--- config.mk ---
export PLATFORM = asap7
export DESIGN_NAME = pe_mac_flat
export DESIGN_NICKNAME = d
export VERILOG_FILES = /design/src/rtl/pe_mac_pkg.sv /design/src/rtl/pe_mac_if.sv /design/src/rtl/pe_mac_acc.sv /design/src/rtl/pe_mac.sv /design/src/flat_wrapper.sv
export SDC_FILE = /design/constraint.sdc
export NUM_CORES = 1
export LEC_CHECK = 0
export ABC_AREA = 1
export BUFFER_PORTS_ARGS = -buffer_cell BUFx2_ASAP7_75t_R
export CAP_MARGIN = 10
export CORE_ASPECT_RATIO = 1.4
export CORE_MARGIN = 1
export CORE_UTILIZATION = 30
export CORNER = TC
export DETAILED_ROUTE_END_ITERATION = 8
export GPL_TIMING_DRIVEN = 0
export PLACE_DENSITY = 0.59
export SLEW_MARGIN = 10
export SYNTH_ARGS = -nofsm -noshare
export SYNTH_HDL_FRONTEND = slang
export SYNTH_SLANG_ARGS = --single-unit
export TNS_END_PERCENT = 100
--- constraint.sdc ---
# times in ps, capacitances in fF
create_clock -name clk -period 1950 [get_ports clk]
set_clock_uncertainty 20 [all_clocks]
set_input_delay 0 -clock clk [delete_from_list [all_inputs] [get_ports clk]]
set_output_delay 0 -clock clk [all_outputs]
set_load 0.5 [all_outputs]
--- src/rtl/pe_mac_pkg.sv ---
// Shared types for the pe_mac systolic processing element:
// opcodes, the data-bus bundle and the accumulator FSM states.
package pe_mac_pkg;

    localparam int DW_DEF = 16;

    typedef enum logic [2:0] {
        OPCD_PASS  = 3'd0,
        OPCD_ADD   = 3'd1,
        OPCD_MAC   = 3'd2,
        OPCD_CLR   = 3'd3,
        OPCD_DRAIN = 3'd4
    } opcd_t;

    typedef struct packed {
        opcd_t              opcd;
        logic               vld;
        logic [DW_DEF-1:0]  data;
    } dbus_t;

    typedef enum logic {
        ST_EMPTY = 1'b0,
        ST_ACC   = 1'b1
    } acc_st_t;

endpackage

--- src/rtl/pe_mac_if.sv ---
// One PE-to-PE data bus: opcode, valid tag and signed data lane.
// master drives the bus, slave receives it.
interface pe_mac_if
    import pe_mac_pkg::*;
#(
    parameter int DW = DW_DEF
) ();

    opcd_t          opcd;
    logic           vld;
    logic [DW-1:0]  data;

    modport master (output opcd, vld, data);
    modport slave  (input  opcd, vld, data);

endinterface

--- src/rtl/pe_mac_acc.sv ---
// Accumulator, drain strobe and empty/acc FSM of the PE.
// PE_MAC_SAT_EN selects clamping arithmetic plus a sticky sat flag.
module pe_mac_acc
    import pe_mac_pkg::*;
#(
    parameter int DW = DW_DEF,
    parameter int AW = 40
) (
    input  logic           clk_i,
    input  logic           rst_i,
    input  logic           stall_i,
    input  opcd_t          rop_i,
    input  logic           both_i,
    input  logic [DW-1:0]  a_i,
    input  logic [DW-1:0]  b_i,
    output logic [AW-1:0]  acc_o,
    output logic           acc_vld_o,
    output logic           sat_o
);

    acc_st_t               st_q, st_d;
    logic [AW-1:0]         acc_q, acc_d;
    logic [AW-1:0]         acc_o_q, acc_o_d;
    logic [AW-1:0]         mac_val;
    logic                  vld_q, vld_d;
    logic signed [2*DW-1:0] prod;

`ifdef PE_MAC_SAT_EN
    logic signed [AW:0]    sum;
    logic                  ovf;
    logic                  sat_q, sat_d;

    // One guard bit: overflow when the two top sum bits disagree.
    always_comb begin
        prod    = (2*DW)'($signed(a_i)) * (2*DW)'($signed(b_i));
        sum     = $signed({acc_q[AW-1], acc_q}) + (AW+1)'(prod);
        ovf     = sum[AW] ^ sum[AW-1];
        mac_val = sum[AW-1:0];
        if (ovf) begin
            mac_val = sum[AW] ? {1'b1, {(AW-1){1'b0}}}
                              : {1'b0, {(AW-1){1'b1}}};
        end
    end

    always_comb begin
        sat_d = sat_q;
        if (rop_i == OPCD_CLR) begin
            sat_d = 1'b0;
        end else if (rop_i == OPCD_MAC && both_i && ovf) begin
            sat_d = 1'b1;
        end
    end

    always_ff @(posedge clk_i) begin
        if (rst_i) begin
            sat_q <= 1'b0;
        end else if (!stall_i) begin
            sat_q <= sat_d;
        end
    end

    assign sat_o = sat_q;
`else
    logic signed [AW-1:0]  sum;

    always_comb begin
        prod    = (2*DW)'($signed(a_i)) * (2*DW)'($signed(b_i));
        sum     = $signed(acc_q) + AW'(prod);
        mac_val = sum;
    end

    assign sat_o = 1'b0;
`endif

    always_comb begin
        st_d    = st_q;
        acc_d   = acc_q;
        acc_o_d = acc_o_q;
        vld_d   = 1'b0;
        case (rop_i)
            OPCD_MAC: begin
                if (both_i) begin
                    acc_d = mac_val;
                    st_d  = ST_ACC;
                end
            end
            OPCD_CLR: begin
                acc_d = '0;
                st_d  = ST_EMPTY;
            end
            OPCD_DRAIN: begin
                acc_o_d = (st_q == ST_ACC) ? acc_q : '0;
                vld_d   = 1'b1;
                acc_d   = '0;
                st_d    = ST_EMPTY;
            end
            default: ;
        endcase
    end

    // Stall freezes everything but still kills a pending drain strobe.
    always_ff @(posedge clk_i) begin
        if (rst_i) begin
            st_q    <= ST_EMPTY;
            acc_q   <= '0;
            acc_o_q <= '0;
            vld_q   <= 1'b0;
        end else if (stall_i) begin
            vld_q   <= 1'b0;
        end else begin
            st_q    <= st_d;
            acc_q   <= acc_d;
            acc_o_q <= acc_o_d;
            vld_q   <= vld_d;
        end
    end

    assign acc_o     = acc_o_q;
    assign acc_vld_o = vld_q;

endmodule

--- src/rtl/pe_mac.sv ---
// Systolic PE: opcode ripple, data forwarding and MAC accumulator.
// Saturating accumulation is enabled by defining PE_MAC_SAT_EN.
module pe_mac
    import pe_mac_pkg::*;
#(
    parameter int R  = 0,
    parameter int C  = 0,
    parameter int DW = DW_DEF,
    parameter int AW = 40
) (
    input  logic           clk,
    input  logic           rst,
    input  logic           stall,
    pe_mac_if.slave        up,
    pe_mac_if.slave        left,
    pe_mac_if.master       down,
    pe_mac_if.master       right,
    output logic [AW-1:0]  acc_o,
    output logic           acc_vld,
    output logic           sat
);

    if (AW < 2*DW || R < 0 || C < 0) begin : g_bad_param
        $error("pe_mac: AW must hold a full product, R/C >= 0");
    end

    opcd_t          src, rop_q;
    logic           both;
    logic           dn_vld_q, rt_vld_q;
    logic [DW-1:0]  add_sum;
    logic [DW-1:0]  dn_data_d, rt_data_d;
    logic [DW-1:0]  dn_data_q, rt_data_q;

    // rop_q leads the data it governs by one stage.
    always_comb begin
        src       = (C == 0) ? up.opcd : left.opcd;
        both      = up.vld & left.vld;
        add_sum   = up.data + left.data;
        dn_data_d = up.data;
        rt_data_d = left.data;
        if (rop_q == OPCD_ADD) begin
            dn_data_d = add_sum;
            rt_data_d = add_sum;
        end
    end

    always_ff @(posedge clk) begin
        if (rst) begin
            rop_q     <= OPCD_PASS;
            dn_vld_q  <= 1'b0;
            rt_vld_q  <= 1'b0;
            dn_data_q <= '0;
            rt_data_q <= '0;
        end else if (!stall) begin
            rop_q     <= src;
            dn_vld_q  <= up.vld;
            rt_vld_q  <= left.vld;
            dn_data_q <= dn_data_d;
            rt_data_q <= rt_data_d;
        end
    end

    assign down.opcd  = rop_q;
    assign down.vld   = dn_vld_q;
    assign down.data  = dn_data_q;
    assign right.opcd = rop_q;
    assign right.vld  = rt_vld_q;
    assign right.data = rt_data_q;

    pe_mac_acc #(
        .DW (DW),
        .AW (AW)
    ) u_acc (
        .clk_i     (clk),
        .rst_i     (rst),
        .stall_i   (stall),
        .rop_i     (rop_q),
        .both_i    (both),
        .a_i       (up.data),
        .b_i       (left.data),
        .acc_o     (acc_o),
        .acc_vld_o (acc_vld),
        .sat_o     (sat)
    );

endmodule
--- src/flat_wrapper.sv ---
// flat-port wrapper written by rule: the top's interface ports become plain ports
module pe_mac_flat import pe_mac_pkg::*;
#(
    parameter int R  = 0,
    parameter int C  = 0,
    parameter int DW = DW_DEF,
    parameter int AW = 40
)
  (clk, rst, stall, acc_o, acc_vld, sat, up_opcd, up_vld, up_data, left_opcd, left_vld, left_data, down_opcd, down_vld, down_data, right_opcd, right_vld, right_data);
  pe_mac_if #(.DW(DW)) up_i ();
  pe_mac_if #(.DW(DW)) left_i ();
  pe_mac_if #(.DW(DW)) down_i ();
  pe_mac_if #(.DW(DW)) right_i ();
  input  logic clk;
  input  logic rst;
  input  logic stall;
  output logic [AW-1:0] acc_o;
  output logic acc_vld;
  output logic sat;
  input wire logic [$bits(up_i.opcd)-1:0] up_opcd;
  input wire logic [$bits(up_i.vld)-1:0] up_vld;
  input wire logic [$bits(up_i.data)-1:0] up_data;
  input wire logic [$bits(left_i.opcd)-1:0] left_opcd;
  input wire logic [$bits(left_i.vld)-1:0] left_vld;
  input wire logic [$bits(left_i.data)-1:0] left_data;
  output wire logic [$bits(down_i.opcd)-1:0] down_opcd;
  output wire logic [$bits(down_i.vld)-1:0] down_vld;
  output wire logic [$bits(down_i.data)-1:0] down_data;
  output wire logic [$bits(right_i.opcd)-1:0] right_opcd;
  output wire logic [$bits(right_i.vld)-1:0] right_vld;
  output wire logic [$bits(right_i.data)-1:0] right_data;
  assign up_i.opcd = up_opcd;
  assign up_i.vld = up_vld;
  assign up_i.data = up_data;
  assign left_i.opcd = left_opcd;
  assign left_i.vld = left_vld;
  assign left_i.data = left_data;
  assign down_opcd = down_i.opcd;
  assign down_vld = down_i.vld;
  assign down_data = down_i.data;
  assign right_opcd = right_i.opcd;
  assign right_vld = right_i.vld;
  assign right_data = right_i.data;
  pe_mac #(.R(R), .C(C), .DW(DW), .AW(AW)) u_core (.clk(clk), .rst(rst), .stall(stall), .up(up_i), .left(left_i), .down(down_i), .right(right_i), .acc_o(acc_o), .acc_vld(acc_vld), .sat(sat));
endmodule
# Word level (Yosys, flattened, before mapping)
# Cells that the tools add are included.
[totals]
regBits = 119
in_bits = 43
word_cells = 32
[classes]
n_addsub = 2
n_mul = 1
eq_ne = 5
muxes = 8
n_bitwise = 2
reduce_logical = 5
[ops]
columns = ["op", "count"]
rows = [
  ["$mux 40", 2],
  ["$pmux 40 s2", 1],
  ["$add 40x32->40", 1],
  ["$mul 16x16->32", 1],
  ["$mux 16", 2],
  ["$add 16x16->16", 1],
  ["$eq 3x2->1 const B", 2],
  ["$reduce_or 2->1", 2],
  ["$eq 3x1->1 const B", 1],
  ["$eq 3x3->1 const B", 1],
  ["$reduce_and 3->1", 1],
  ["$mux 1", 2],
  ["$ne 2x1->1 const B", 1],
  ["$pmux 1 s2", 1],
  ["$reduce_and 2->1", 1],
  ["$reduce_bool 2->1", 1],
  ["$and 1x1->1", 1],
  ["$not 1->1", 1],
]

# Logic depth before layout (Yosys ltp)
# Gate-level depths: netlist of the first run.
[depth]
ltp_word = 4
depth_mapped = 29
ltp_nobuf = 27

# Modules after synthesis
# From an unflattened synthesis of the first run, not the netlist that was laid out.
[hier_totals]
hier_cells = 2573
hier_area_um2 = 280.927
[modules_own_cells]
columns = ["mod", "instances", "cells_per_inst", "area_per_inst_um2", "seq_area_each_um2"]
rows = [
  ["pe_mac_acc", 1, 2139, 231.253, 23.911],
  ["pe_mac", 1, 434, 49.674, 10.789],
]

# Worst setup path after synthesis of the first run
# No wires, ideal clock.
[synth_timing]
kind = "input to register"
from = "in left_data[2]"
to = "reg u_core.u_acc.acc_q[33]"
t_arrival_ps = 890.9
path_slack_ps = 1017.6
stages = 21
cell_sequence = "BUFx2 -> XOR2x2 -> AND2x2 -> NOR2x1 -> OA21x2 -> BUFx2 -> AO21x1 -> FAx1 -> FAx1 -> FAx1 -> INVx1 -> FAx1 -> XOR2x2 -> AND2x2 -> AND2x2 -> AND2x2 -> AO221x1 -> AO31x2 -> AND2x2 -> OAI21x1 -> AOI21x1"
[synth_via]
elab_chain_len = 4
[synth_lines]
columns = ["element", "line", "rtl"]
rows = [
  ["start, declared", "flat_wrapper.sv:25", "input wire logic [$bits(left_i.data)-1:0] left_data;"],
  ["$mul 16x16->32", "pe_mac_acc.sv:67", "prod = (2*DW)'($signed(a_i)) * (2*DW)'($signed(b_i));"],
  ["$add 40x32->40", "pe_mac_acc.sv:68", "sum = $signed(acc_q) + AW'(prod);"],
  ["$mux 40", "pe_mac_acc.sv:82", "if (both_i) begin"],
  ["$pmux 40 s2", "pe_mac_acc.sv:80", "case (rop_i)"],
  ["end signal, assigned", "pe_mac_acc.sv:105", "acc_q <= '0;"],
  ["end signal, assigned", "pe_mac_acc.sv:112", "acc_q <= acc_d;"],
  ["end, declared", "pe_mac_acc.sv:22", "logic [AW-1:0] acc_q, acc_d;"],
]
# No other way between the ends. The select of a mux whose other input is x is not followed.
# A chain may end at the register's enable or synchronous reset.

# Worst setup path after layout of the first run
[layout_timing]
from = "in left_data[1]"
to = "reg u_core.u_acc.acc_q[33]"
# The elaborated chain is that of the path after synthesis.

==> qor.yml, run 1 <==
clock_tree:
  clk_pin_slew_worst_paths_ps: 14
  tritoncts: "done"
  htreeDepth: 4
  clk_latency_ps: 85
  cts.path.max_buffers: 2
  cts_buffers: 17
  cts_repair_resize_count: 0
  cts.sinks: 119
  root_buffer: "BUFx8"
yosys:
  avgSynthCellArea_sq_um: 0.109
  syn_nets: 2783
  synth.distinct_cells: 39
  synthFlopType: "DFFHQNx1"
  ys_seq_area_share_pct: 13.0
  ys_warn_count: 1
  synthCells: 2446
  synthesis.area_sq_um: 268
  async_flop_share_pct: 0
  ys_ff_latch: 119
drt:
  antenna_left: 0
  m2Wirelength_mm: 2.37
  via_per_inst: 6.28
  m4_length_microns: 390
  wl_per_cell_microns: 2.18
  remaining_drc_errors: 0
  drt_iter0_markers: 319
  num_vias: 19000
  wl_mm: 6.59
  dr.pass1.iters: 4
  wl_m3_mm: 3.70
worst_setup_path:
  r2r-start: "u_core.u_acc.acc_q[3]$_SDFFE_PP0P_"
  critical-path-top-delay-family: "adder cells"
  worst-path-buf-inv: 6
  worstSetupEndpointType: "register"
  worstReg2RegEnd: "u_core.u_acc.acc_q[31]$_SDFFE_PP0P_"
  cp.required_ps: 1988
  arrival_ps: 983
  rr_worst_depth: 25
  crit_top_cell: "AND2x2"
  reg2reg_slack_ps: 1185
  critPathCapture: "u_core.u_acc.acc_q[33]$_SDFFE_PP0P_"
  critPathMaxFanout: 10
  start_kind: "input port"
  path_class: "input port to register"
  cpPeakStageDelay_ps: 181
  cp-startpoint: "left_data[1]"
  crit_path_top_delay_cell: "FAx1"
  crit_chain: "BUFx2, BUFx2, BUFx2, BUFx3, AND2x2, AND2x2, NOR2x1, OA21x2, BUFx2, AO21x1, FAx1, FAx1, FAx1, INVx1, FAx1, XOR2x2, AND2x2, AND2x2, AND2x2, AO221x1, AO31x2, AND2x2, OAI21x1, AOI21x1"
  cp_num_cells: 24
sta:
  fin_crit_sh_pct: 48.4
  setup_slack_ps: 1005
  final_hold_viol_count: 0
  min_period_ps: 945
  worst_slew_pin_slew_ps: 203
  fmax_ghz: 1.06
  setup_viol: 0
  slew_headroom_pct: 36.6
  slew_viol_final: 0
  rsz0062_at_grt: "false"
  fin_tns_setup_ps: 0
floorplanning:
  core_region_area_sq_um: 883
  die_h_microns: 37.3
  dieWidth_microns: 27.2
  initial_utilization_pct: 30.3
  dieArea_sq_um: 1020
  fp-row-count: 130
  ios: 125
finish:
  drive_above_1_share_pct: 33.1
  register_area_sq_um: 34.7
  multi_input_area_sq_um: 195
  syn2layout_area_growth_pct: 12.5
  fillers: 4448
  nets: 3027
  antennaDiodeCount: 0
worst_hold_path:
  hold_depth: 6
  hold_class: "input port to register"
run_status:
  outcome: "finished, final reports clean"
global_routing:
  grt.total_usage_pct: 8.10
  overflow: 0
  grt_max_degree: 22
  grt_pass1_vias: 18700
  grt_pass1_wl_mm: 10.3
place:
  hpwl_mm: 5.74
  post-place-ws_ps: 942
  routabilityCongestion: 0.616
  port_buffers: 103
run:
  cap_viol_max_count: 0
-- cell usage in the layout, fill, tap and decap left out, types with 3 or more instances in the layout --
cell type | netlist | routed
BUFx6f | 4 | 4
FAx1 | 294 | 294
NAND2x1 | 161 | 161
INVx1 | 648 | 648
NOR2x1 | 180 | 180
OAI21x1 | 55 | 55
AOI21x1 | 105 | 105
NOR2x2 | 10 | 10
BUFx16f | 0 | 16
AO32x1 | 54 | 54
XOR2x2 | 154 | 154
INVx6 | 0 | 5
OR3x1 | 15 | 15
AOI22x1 | 3 | 3
OAI22x1 | 3 | 3
MAJx2 | 5 | 5
BUFx3 | 4 | 6
OA21x2 | 54 | 54
AND2x4 | 4 | 4
NAND2x2 | 10 | 10
NAND3x1 | 7 | 7
AOI221x1 | 22 | 22
XNOR2x2 | 7 | 7
AO21x1 | 111 | 111
OR2x2 | 12 | 12
AND3x1 | 19 | 19
XOR2x1 | 3 | 3
INVx5 | 0 | 3
AND2x2 | 249 | 249
OA22x2 | 3 | 3
NOR3x1 | 3 | 3
INVx2 | 6 | 6
BUFx2 | 111 | 335
DFFHQNx1 | 119 | 119
-- cell usage after synthesis, types with 4 or more instances --
| master | number | area [sq um] |
|---|---|---|
| NOR2x1 | 180 | 15.7 |
| NAND2x1 | 161 | 14.1 |
| OA21x2 | 54 | 5.51 |
| XNOR2x2 | 7 | 1.12 |
| OR2x2 | 12 | 1.05 |
| NAND2x2 | 10 | 1.46 |
| AOI221x1 | 22 | 4.49 |
| AO21x1 | 111 | 9.71 |
| NAND3x1 | 7 | 1.12 |
| AND2x4 | 4 | 0.583 |
| AND3x1 | 19 | 1.66 |
| XOR2x2 | 154 | 24.7 |
| BUFx3 | 4 | 0.350 |
| DFFHQNx1 | 119 | 34.7 |
| AOI21x1 | 105 | 12.2 |
| OR3x1 | 15 | 1.31 |
| NOR2x2 | 10 | 1.46 |
| BUFx6f | 4 | 0.583 |
| BUFx2 | 111 | 8.09 |
| FAx1 | 294 | 60.0 |
| INVx2 | 6 | 0.350 |
| OAI21x1 | 55 | 6.42 |
| INVx1 | 648 | 28.3 |
| AO32x1 | 54 | 6.30 |
| MAJx2 | 5 | 0.656 |
| AND2x2 | 249 | 21.8 |
-- worst min-delay path by stage --
stage	startpoint	to	slack, ps
finish	up_data[7]	u_core.down.data[7]$_SDFFE_PP0N_	5
global route	up_data[7]	u_core.down.data[7]$_SDFFE_PP0N_	7
CTS	up_data[7]	u_core.down.data[7]$_SDFFE_PP0N_	0.4
detailed placement	left_data[11]	u_core.right.data[11]$_SDFFE_PP0N_	22
global placement	up_opcd[1]	u_core.down.opcd[1]$_SDFFE_PP0N_	23
floorplan	up_opcd[0]	u_core.down.opcd[0]$_SDFFE_PP0N_	5
-- flip-flops by register name, indices dropped and copies added, names as in the netlist --
register                flops
u_core.u_acc.st_q           1
u_core.down.opcd            3
u_core.u_acc.acc_o         40
u_core.down.vld             1
u_core.right.vld            1
u_core.u_acc.acc_vld_o      1
u_core.right.data          16
u_core.u_acc.acc_q         40
u_core.down.data           16
-- tightest hold or removal path: stages --
cell and delay (ps):
BUFx2 15, BUFx2 31, BUFx2 27, INVx1 10
OA21x2 22, AOI221x1 14
-- cells by family (layout without fill, tap and decap cells) --
family	Yosys count	after routing	share of synthesized area [%]
adder cells (fa/ha/maj)	299	299	22.7
flip-flops	119	119	13.0
other	1	1	0.0163
AO/OA/AOI/OAI	417	417	17.6
AND/OR/NAND/NOR	671	671	22.7
buffers and inverters	775	1032	14.2
XOR/XNOR	164	164	9.85
-- cell type report --
type / count / share of cell area (%)
Sequential cell: 119 / 11.5
Inverter: 655 / 9.56
Tie cell: 1 / 0.0145
Buffer: 120 / 3.04
Tap cell: 326 / 3.16
Clock buffer: 19 / 1.83
Timing Repair Buffer: 225 / 5.46
Clock inverter: 13 / 0.673
Multi-Input combinational cell: 1551 / 64.7
-- stage by stage --
step	hold WS, ps	area, sq um	utilization, %	std cells
4_1_cts	0.398	301	34.1	3029
3_5_place_dp	21.9	285	32.2	2877
3_3_place_gp	22.5	285	32.2	2875
6_report	5.50	301	34.1	3029
5_1_grt	6.74	301	34.1	3029
2_1_floorplan	5.14	268	-	2446
-- timing repair --
item	in CTS	in global routing
hold endpoints to repair	83	0
setup buffers	0	0
hold buffers	120	0
-- routing by layer --
layer,track usage [%],vias up,share of wire (%)
M7,0,-,0
M6,0,0,0.076
M5,1.33,2,1.9
M4,1.46,91,5.9
M3,18.7,798,56
M2,17.3,11000,36
M1,-,7109,-
Power of run 1 is left out: the tool's default activity adds up to more than one toggle a clock period on the data nets, which glitch-free logic cannot reach.
==> run 2, diff against run 1 <==
- PLACE_DENSITY: 0.59 -> 0.61
- clock period: 1950 -> 859 ps (I/O delays scaled with it)
==> run 2 against run 1 <==
  * Hold slack got worse by 5.0 ps
  * Wire length barely moved
  * Worst setup slack got worse by 960 ps
  * Critical path depth rose by 3
  * Register-to-register slack got worse by 1100 ps
  * Critical path type unchanged
  * Highest routed layer is now M5
==> qor.yml, run 2 (same netlist as run 1, synthesis figures left out) <==
run_status:
  outcome: "finished, final reports clean"
worst_setup_path:
  worst-path-buf-inv: 10  # +4
  critPathMaxFanout: 10  # unchanged
  arrival_ps: 854  # -129 ps
  worstSetupEndpointType: "register"
  critical-path-top-delay-family: "adder cells"
  cp.required_ps: 901  # -1087 ps
  path_class: "input port to register"
  r2r-start: "u_core.u_acc.acc_q[3]$_SDFFE_PP0P_"
  start_kind: "input port"
  worstReg2RegEnd: "u_core.u_acc.acc_q[31]$_SDFFE_PP0P_"
  rr_worst_depth: 25  # unchanged
  reg2reg_slack_ps: 88  # -1097 ps
  cpPeakStageDelay_ps: 70  # -111 ps
  crit_path_top_delay_cell: "FAx1"
  crit_top_cell: "FAx1"
finish:
  nets: 3035  # +0.26%
  layout_commonest_cell: "INVx1"
  register_area_sq_um: 34.7  # unchanged
  mostFrequentLayoutCells: "647 x INVx1, 336 x BUFx2, 294 x FAx1"
  multi_input_area_sq_um: 195  # +0.28%
  fillers: 4391  # -1.3%
  antennaDiodeCount: 0  # unchanged
  drive_above_1_share_pct: 33.4  # +0.31 points
  final_area_sq_um: 305  # +1.3%
  syn2layout_area_growth_pct: 14.0
drt:
  antenna_left: 0  # unchanged
  dr.pass1.iters: 4  # unchanged
  remaining_drc_errors: 0  # unchanged
  via_per_inst: 6.29  # +0.15%
  m4_length_microns: 414  # +6.2%
  wl_mm: 6.59  # about the same
  top_layer: "M5"
  num_vias: 19100  # +0.42%
  wl_per_cell_microns: 2.17  # -0.28%
  m2Wirelength_mm: 2.33  # -1.9%
  drt_iter0_markers: 380  # +19%
  wl_m3_mm: 3.65  # -1.4%
worst_hold_path:
  holdPathEnd: "u_core.down.data[1]$_SDFFE_PP0N_"
  hold_class: "input port to register"
  min_from: "left_data[1]"
  hold_depth: 7  # +1
sta:
  fmax_ghz: 1.23
  rsz0062_at_grt: "false"
  setup_slack_ps: 47.3  # -958 ps
  min_period_ps: 812
  worst_slew_pin_slew_ps: 177  # -25.5 ps
  fin_crit_sh_pct: 94.5
  slew_headroom_pct: 44.6  # +8.0 points
  final_hold_viol_count: 0  # unchanged
  slew_viol_final: 0  # unchanged
  setup_viol: 0  # unchanged
place:
  routabilityCongestion: 0.609  # -1.1%
  post-place-ws_ps: -84.0  # -1026 ps
  dpl_cell_area_sq_um: 286  # +0.40%
  port_buffers: 103  # unchanged
  hpwl_mm: 5.71  # -0.39%
floorplanning:
  ios: 125  # unchanged
  initial_utilization_pct: 30.3  # unchanged
  die_h_microns: 37.3  # unchanged
  dieArea_sq_um: 1020  # unchanged
  core_region_area_sq_um: 883  # unchanged
  fp-row-count: 130  # unchanged
  dieWidth_microns: 27.2  # unchanged
clock_tree:
  cts.sinks: 119  # unchanged
  cts_repair_resize_count: 0  # unchanged
  root_buffer: "BUFx8"
  cts_buffers: 17  # unchanged
  clk_latency_ps: 95  # +10 ps
  clk_pin_slew_worst_paths_ps: 15  # about the same
  htreeDepth: 4  # unchanged
  tritoncts: "done"
  cts.path.max_buffers: 2  # unchanged
global_routing:
  grt_pass1_vias: 19000  # +1.5%
  overflow: 0  # unchanged
  grt_max_degree: 22  # unchanged
  grt.total_usage_pct: 8.12  # +0.020 points
  grt_pass1_wl_mm: 10.3  # +0.25%
run:
  cap_viol_max_count: 0  # unchanged
[run 2: cell count changes in the layout (fill, tap and decap cells not counted), sizes merged]
cell,before,now
CKINVDC,3,9
INV,665,659
BUF,364,372
[run 2: worst max-delay path by stage]
stage                   from                             endpoint  depth (start not counted)
2_1_floorplan    up_data[15]  u_core.u_acc.acc_q[33]$_SDFFE_PP0P_                         22
4_1_cts         left_data[1]  u_core.u_acc.acc_q[39]$_SDFFE_PP0P_                         27
5_1_grt        left_data[15]  u_core.u_acc.acc_q[37]$_SDFFE_PP0P_                         25
3_5_place_dp    left_data[7]  u_core.u_acc.acc_q[39]$_SDFFE_PP0P_                         24
3_3_place_gp    left_data[2]  u_core.u_acc.acc_q[39]$_SDFFE_PP0P_                         23
6_report         up_data[10]  u_core.u_acc.acc_q[31]$_SDFFE_PP0P_                         27
[run 2: final cells by class]
type	instances	share of cell area, %
timing repair buffer	233	5.59
sequential	119	11.4
clock inverter	13	1.15
buffer	120	3.19
multi-input combinational	1551	64.1
tap	326	3.12
tie	1	0.0143
inverter	655	9.44
clock buffer	19	2.03
[run 2: through the flow]
step / instances / utilization [%] / hold slack [ps] / setup TNS, ps
6_report: 3037 / 34.5 / 0.448 / 0
5_1_grt: 3037 / 34.5 / 2.04 / 0
4_1_cts: 3028 / 34.4 / 0.225 / 0
3_5_place_dp: 2877 / 32.4 / 21.9 / -698
3_3_place_gp: 2875 / 32.3 / 22.5 / -1353
2_1_floorplan: 2446 / - / 5.14 / -23.9
[run 2: timing repair]
action                     4_1_cts  5_1_grt
setup buffers                    0        2
setup endpoints to repair        0        9
hold buffers                   119        7
hold endpoints to repair        86        7
[run 2: routing by layer]
layer	track usage [%]	vias up
M1	-	7131
M2	16.7	11000
M4	1.73	125
M7	0	-
M6	0	0
M3	18.6	810
M5	1.86	0
[run 2: worst register-to-register path, stage by stage, from the launching register on]
cell      delay (ps)
DFFHQNx1          61
INVx1             23
XOR2x2            41
FAx1              58
AND3x1            42
OR2x2             26
XOR2x2            30
XOR2x2            33
INVx1             11
OR3x1             35
FAx1              35
FAx1              37
INVx1             23
FAx1              21
INVx1             21
AND2x2            26
NAND2x2           11
NAND2x2           19
NAND2x2           15
AOI21x1           21
OAI21x1           24
AOI21x1           38
AOI21x1           23
AOI21x1           18
OAI21x1           17
AOI21x1           14
Power of run 2 is left out for the same reason.
